==> config.mk <==
export PLATFORM = ihp-sg13g2
export DESIGN_NAME = kernel_conv_mac
export DESIGN_NICKNAME = d
export VERILOG_FILES = /design/src/rtl/conv_pkg.sv /design/src/rtl/seq_divider.sv /design/src/rtl/kernel_conv_mac.sv
export SDC_FILE = /design/constraint.sdc
export NUM_CORES = 2
export LEC_CHECK = 0
export BUFFER_PORTS_ARGS = -buffer_cell sg13g2_buf_4
export CORE_UTILIZATION = 28
export CTS_BUF_LIST = sg13g2_buf_8
export CTS_CLUSTER_SIZE = 4
export DETAILED_ROUTE_END_ITERATION = 10
export PLACE_DENSITY = 0.56
export SYNTH_ARGS = -nofsm -noshare
export SYNTH_HDL_FRONTEND = slang
export SYNTH_HIERARCHICAL = 1
export SYNTH_SLANG_ARGS = --single-unit
==> constraint.sdc <==
create_clock -name clk -period 4.3 [get_ports clk]
set_input_delay 0.215 -clock clk [delete_from_list [all_inputs] [get_ports clk]]
set_output_delay 0.215 -clock clk [all_outputs]
set_load 0.1 [all_outputs]
==> src/rtl/conv_pkg.sv <==
// Shared types and sizing helpers for the kernel convolution MAC.
// Contents: pixel width, FSM state encoding, accumulator width function.
// Imported by kernel_conv_mac; seq_divider is width-parameterised and self-contained.
package conv_pkg;

  localparam int PIX_W = 8;

  typedef enum logic [1:0] {
    IDLE = 2'd0,
    MAC  = 2'd1,
    DIV  = 2'd2,
    DONE = 2'd3
  } conv_state_t;

  // 16-bit products summed over size*size taps, plus one bit of headroom
  // for the rounding bias added before the divide.
  function automatic int acc_width(input int size);
    return 16 + $clog2(size * size) + 1;
  endfunction

endpackage

==> src/rtl/seq_divider.sv <==
// Unsigned restoring divider, one quotient bit per cycle, W cycles per divide.
// Ports: clk, n_rst (sync, active-low), start (1-cycle launch), dividend/divisor (sampled on start),
//        busy (iterations pending), done (1-cycle pulse when quotient is final), quotient.
module seq_divider #(
  parameter int W = 23
) (
  input  logic         clk,
  input  logic         n_rst,
  input  logic         start,
  input  logic [W-1:0] dividend,
  input  logic [W-1:0] divisor,
  output logic         busy,
  output logic         done,
  output logic [W-1:0] quotient
);

  localparam int CNT_W = $clog2(W + 1);

  logic [W:0]       rem;
  logic [W-1:0]     quo;
  logic [W-1:0]     dsor;
  logic [CNT_W-1:0] cnt;

  logic [W:0]       src_rem;
  logic [W-1:0]     src_quo;
  logic [W-1:0]     use_dsor;
  logic [W:0]       shifted;
  logic [W:0]       diff;
  logic             fits;

  // The start cycle already performs the first iteration straight from the
  // input operands, so the whole divide occupies exactly W edges.
  always_comb begin
    src_rem  = start ? '0 : rem;
    src_quo  = start ? dividend : quo;
    use_dsor = start ? divisor : dsor;
    shifted  = {src_rem[W-1:0], src_quo[W-1]};
    diff     = shifted - {1'b0, use_dsor};
    fits     = (shifted >= {1'b0, use_dsor});
  end

  always_ff @(posedge clk) begin
    if (!n_rst) begin
      rem  <= '0;
      quo  <= '0;
      dsor <= '0;
      cnt  <= '0;
      done <= 1'b0;
    end else begin
      done <= 1'b0;
      if (start || (cnt != '0)) begin
        rem <= fits ? diff : shifted;
        quo <= {src_quo[W-2:0], fits};
        if (start) begin
          dsor <= divisor;
          cnt  <= CNT_W'(W - 1);
          done <= (W == 1);
        end else begin
          cnt  <= cnt - 1'b1;
          done <= (cnt == CNT_W'(1));
        end
      end
    end
  end

  assign busy     = (cnt != '0);
  assign quotient = quo;

endmodule

==> src/rtl/kernel_conv_mac.sv <==
// Applies a SIZE x SIZE 8-bit kernel to one pixel window: round(sum(k*p)/sum(k)), saturated to 8 bits.
// Ports: clk, n_rst (sync, active-low); kernel/kernel_err/window with in_valid/in_ready;
//        out_pixel/out_err with out_valid/out_ready. One MAC per cycle, then a 1-bit/cycle divide.
module kernel_conv_mac
  import conv_pkg::*;
#(
  parameter int SIZE = 7
) (
  input  logic                                   clk,
  input  logic                                   n_rst,
  input  logic [SIZE-1:0][SIZE-1:0][PIX_W-1:0]   kernel,
  input  logic                                   kernel_err,
  input  logic [SIZE-1:0][SIZE-1:0][PIX_W-1:0]   window,
  input  logic                                   in_valid,
  output logic                                   in_ready,
  output logic [PIX_W-1:0]                       out_pixel,
  output logic                                   out_err,
  output logic                                   out_valid,
  input  logic                                   out_ready
);

  localparam int N      = SIZE * SIZE;
  localparam int ACC_W  = acc_width(SIZE);
  localparam int IDX_W  = $clog2(N);
  localparam int FLAT_W = N * PIX_W;

  conv_state_t       state;
  conv_state_t       state_nxt;

  // Latched taps; shifted down one byte per MAC cycle so the current tap is
  // always in the low byte (element [0][0] sits at the LSBs, giving row-major order).
  logic [FLAT_W-1:0] kern_sh;
  logic [FLAT_W-1:0] win_sh;
  logic              kerr_q;
  logic [ACC_W-1:0]  acc;
  logic [15:0]       wsum;
  logic [IDX_W-1:0]  idx;

  logic              accept;
  logic              last_tap;
  logic              div_skip;
  logic [15:0]       prod;

  logic              div_start;
  logic              div_busy;
  logic              div_done;
  logic [ACC_W-1:0]  dividend;
  logic [ACC_W-1:0]  divisor;
  logic [ACC_W-1:0]  quotient;

  assign accept   = in_valid && in_ready;
  assign last_tap = (idx == IDX_W'(N - 1));
  assign div_skip = (wsum == '0) || kerr_q;
  assign prod     = 16'(kern_sh[PIX_W-1:0]) * 16'(win_sh[PIX_W-1:0]);
  // Adding half the divisor turns the truncating divide into round-half-up.
  assign dividend = acc + ACC_W'(wsum >> 1);
  assign divisor  = ACC_W'(wsum);

  // State register
  always_ff @(posedge clk) begin
    if (!n_rst) state <= IDLE;
    else        state <= state_nxt;
  end

  // Next-state logic
  always_comb begin
    state_nxt = state;
    case (state)
      IDLE: if (accept)                state_nxt = MAC;
      MAC:  if (last_tap)              state_nxt = DIV;
      DIV:  if (div_skip || div_done)  state_nxt = DONE;
      DONE: if (out_ready)             state_nxt = IDLE;
      default:                         state_nxt = IDLE;
    endcase
  end

  // FSM outputs. The divider is launched on the first DIV cycle only: after
  // that it is busy, and on its done cycle the FSM leaves DIV.
  always_comb begin
    in_ready  = (state == IDLE);
    div_start = (state == DIV) && !div_skip && !div_busy && !div_done;
  end

  // Datapath and output registers
  always_ff @(posedge clk) begin
    if (!n_rst) begin
      kern_sh   <= '0;
      win_sh    <= '0;
      kerr_q    <= 1'b0;
      acc       <= '0;
      wsum      <= '0;
      idx       <= '0;
      out_valid <= 1'b0;
      out_err   <= 1'b0;
      out_pixel <= '0;
    end else begin
      case (state)
        IDLE: begin
          if (accept) begin
            kern_sh <= kernel;
            win_sh  <= window;
            kerr_q  <= kernel_err;
            acc     <= '0;
            wsum    <= '0;
            idx     <= '0;
          end
        end
        MAC: begin
          acc     <= acc + ACC_W'(prod);
          wsum    <= wsum + 16'(kern_sh[PIX_W-1:0]);
          kern_sh <= kern_sh >> PIX_W;
          win_sh  <= win_sh >> PIX_W;
          idx     <= idx + 1'b1;
        end
        DIV: begin
          if (div_skip) begin
            out_valid <= 1'b1;
            out_err   <= 1'b1;
            out_pixel <= '0;
          end else if (div_done) begin
            out_valid <= 1'b1;
            out_err   <= 1'b0;
            // Cannot exceed 255 for a true weighted average; clamp anyway.
            out_pixel <= (quotient > ACC_W'(255)) ? 8'hFF : quotient[PIX_W-1:0];
          end
        end
        DONE: begin
          if (out_ready) out_valid <= 1'b0;
        end
        default: ;
      endcase
    end
  end

  seq_divider #(
    .W (ACC_W)
  ) u_div (
    .clk      (clk),
    .n_rst    (n_rst),
    .start    (div_start),
    .dividend (dividend),
    .divisor  (divisor),
    .busy     (div_busy),
    .done     (div_done),
    .quotient (quotient)
  );

endmodule

==> metrics.yaml <==
crit_top_cell: "o21ai_1"
grt_antenna_before_repair: 4
status: "finished, violations left"
fin_cells: 10070
drc: 0
violations: "max-fanout violations"
grt_max_degree: 17
critPathMaxStageDelay_ns: 0.25
worstSetupPathType: "flop to flop"
core_area_um2: 362100
antenna_cells: 0
grt_pass1_wl_um: 447100
grtUsageTotal: 0.09465
core.rowCount: 159
worst_slew_pin_slew_ns: 0.5119
seq_power_share: 0.487
start_kind: "flop"
nFillCells: 22710
combPwrFrac: 0.177
synth_seq_cells: 917
yosysWarnings: 4
busiest_layer: "Metal2"
post_synth_num_cell_types: 43
clkTransAtPathRegs_ns: 0.03
drive_gt1_frac: 0.1174
multiInputGateArea_um2: 49960
internal_power_mw: 20.34
gp_congestion: 0.5784
drv_cap: 0
root_buffer: "buf_8"
max-slew-margin-rel: 0.7958
die_x_um: 637.9
ys_seq_area_frac: 0.4414
max_freq_mhz: 250.4
viasPerCell: 5.829
cts_buffer_depth: 4
grt_use_metal3: 0.1461
drt.antenna.violating_nets: 0
overflow: 0
final_cell_mix: "o21ai_1 (1619), nand2b_1 (1512), a21oi_1 (999)"
cp.required_ns: 4.67
initial_core_util: 0.2811
cp_slowest_cell: "dfrbpq_1"
p_leak_nw: 14870
drv_slew: 0
metal2_usage: 0.2349
htreeDepth: 6
place_hpwl_um: 242500
cts_tree: "done"
final.period_utilization: 0.9286
cts_buffers: 311
ff_latch_area_um2: 44920
use_metal4: 0.005681
fanout_violations: 1
post_dp_cell_area_um2: 120300
nWellTaps: 0
drt_iter0_markers: 3887
clkSinkCount: 917
min_period_ns: 3.993
peakVddDrop_v: 0.01261
crit_fanout: 8
firstDrtPassIters: 5
clk_latency_ns: 0.51
switching_power_mw: 5.859
grt_pass1_vias: 59300
p_total_mw: 26.21
vias: 58710
worst_clock_skew_ns: 0.02208
cp.arrival_ns: 4.37
area_growth_pct: 37.34
design.die.area_um2: 406900
dp_cells: 9023
cp-end-kind: "flop"
final_area_um2: 139800
finalHoldViolations: 0
syn_area_um2: 101800
wl_per_cell_um: 30.67
layout_commonest_cell: "o21ai_1"
power_density_nw_per_um2: 187.5
p_clk_frac: 0.336
die-height_um: 637.9
port_buffers: 799
swShare: 0.2235
setup_viol: 0
synth_cells: 7147
totalWireLength_um: 308900
ios: 800
hold_path.class: "primary input to flop"
syn_avg_cell_area_um2: 14.24
final_nets: 10840
power by group through the flow:
stage / Sequential, mW / Clock, mW / Combinational (mW)
after floorplan: 12.7 / 0 / 2.92
after global placement: 12.8 / 0 / 4.13
after detailed placement: 12.9 / 0 / 4.15
after CTS: 12.8 / 8.90 / 4.57
after global routing: 12.8 / 9.37 / 5.11
final: 12.8 / 8.81 / 4.63
critical path, delay by kind of cell (launching register included):
family | cells | cell delay (ns)
buffers and inverters | 3 | 0.42
AND/OR/NAND/NOR | 10 | 1.20
XOR/XNOR | 2 | 0.26
flip-flops | 1 | 0.25
AO/OA/AOI/OAI | 13 | 1.73
worst paths after layout:
| path | cells past startpoint | start | endpoint | slack (ns) |
|---|---|---|---|---|
| hold / removal | 4 | window[261] | win_sh[261] | 0.11 |
| hold reg to reg | 2 | kern_sh[298] | kern_sh[298] | 0.30 |
| setup / recovery | 28 | wsum[3] | u_div/rem[18] | 0.31 |
| setup reg to reg | 28 | wsum[3] | u_div/rem[18] | 0.31 |
cells in the mapped netlist, drive strengths merged:
master  instances  area (um^2)
buf           763         6526
or3             7        94.35
nand2b       1513        13730
and3           11        139.7
nand2         349         2551
tielo           1        7.258
nor3           46        431.8
a22oi          82        889.6
dfrbpq        917        44920
xnor2         141         2047
o21ai        1619        14690
and4            5        72.58
and2           51        462.7
mux2           12        219.5
nor2          247         1796
a221oi         42        609.6
tiehi           2        14.52
nor4           17        196.0
nand4          41        446.3
inv            63        346.6
or2            23        210.5
nand3b         21        266.7
a21oi        1002         9106
a21o           31        393.7
nand3          45        408.2
xor2           60        870.9
nor2b          36        330.2
repair_timing:
item | 4_1_cts | 5_1_grt
endpoints found under the setup margin | 0 | 24
hold endpoints to repair | 668 | 41
hold buffers | 663 | 41
setup buffers | 0 | 6
resized for setup | 0 | 0
per-layer routing:
metal | wire length [um] | vias to the layer above
Metal2 | 163400 | 27250
Metal5 | 101 | -
Metal4 | 14350 | 12
Metal1 | - | 29900
Metal3 | 131000 | 1546
per-stage QoR:
step | worst slack [ns] | setup TNS [ns] | hold slack [ns] | utilization
floorplan | 0.6945 | 0 | 0.2822 | -
global placement | 0.2893 | 0 | 0.2947 | 0.3322
detailed placement | 0.2045 | 0 | 0.2976 | 0.3322
CTS | 0.1983 | 0 | 0.0001957 | 0.3841
global route | -0.03176 | -0.07646 | -0.01182 | 0.3861
finish | 0.3069 | 0 | 0.1067 | 0.3861
cell type report:
cell class	instances	share of cell area
flip-flops and latches	917	0.3214
inverters	63	0.002479
clock inverters	2	0.00009086
clock buffers	337	0.05687
repair buffers	2420	0.2134
tie cells	932	0.04839
multi-input cells	5401	0.3574
flip-flops by register name, indices dropped and copies added, names as in the netlist:
| name | cells |
|---|---|
| u_div/rem | 23 |
| kerr_q | 1 |
| u_div/dsor | 23 |
| u_div/cnt | 5 |
| state | 2 |
| idx | 6 |
| u_div/quotient | 23 |
| out_valid | 1 |
| win_sh | 392 |
| out_pixel | 8 |
| u_div/done | 1 |
| out_err | 1 |
| wsum | 16 |
| acc | 23 |
| kern_sh | 392 |
cells by family after synthesis:
family          share of synthesized area
compound gates                     0.2524
flops                              0.4414
simple gates                       0.2077
mux                              0.002157
other cells                     0.0002139
buf+inv                           0.06753
xor+xnor                          0.02867
Note: power is estimated with default switching activity, not from simulation.
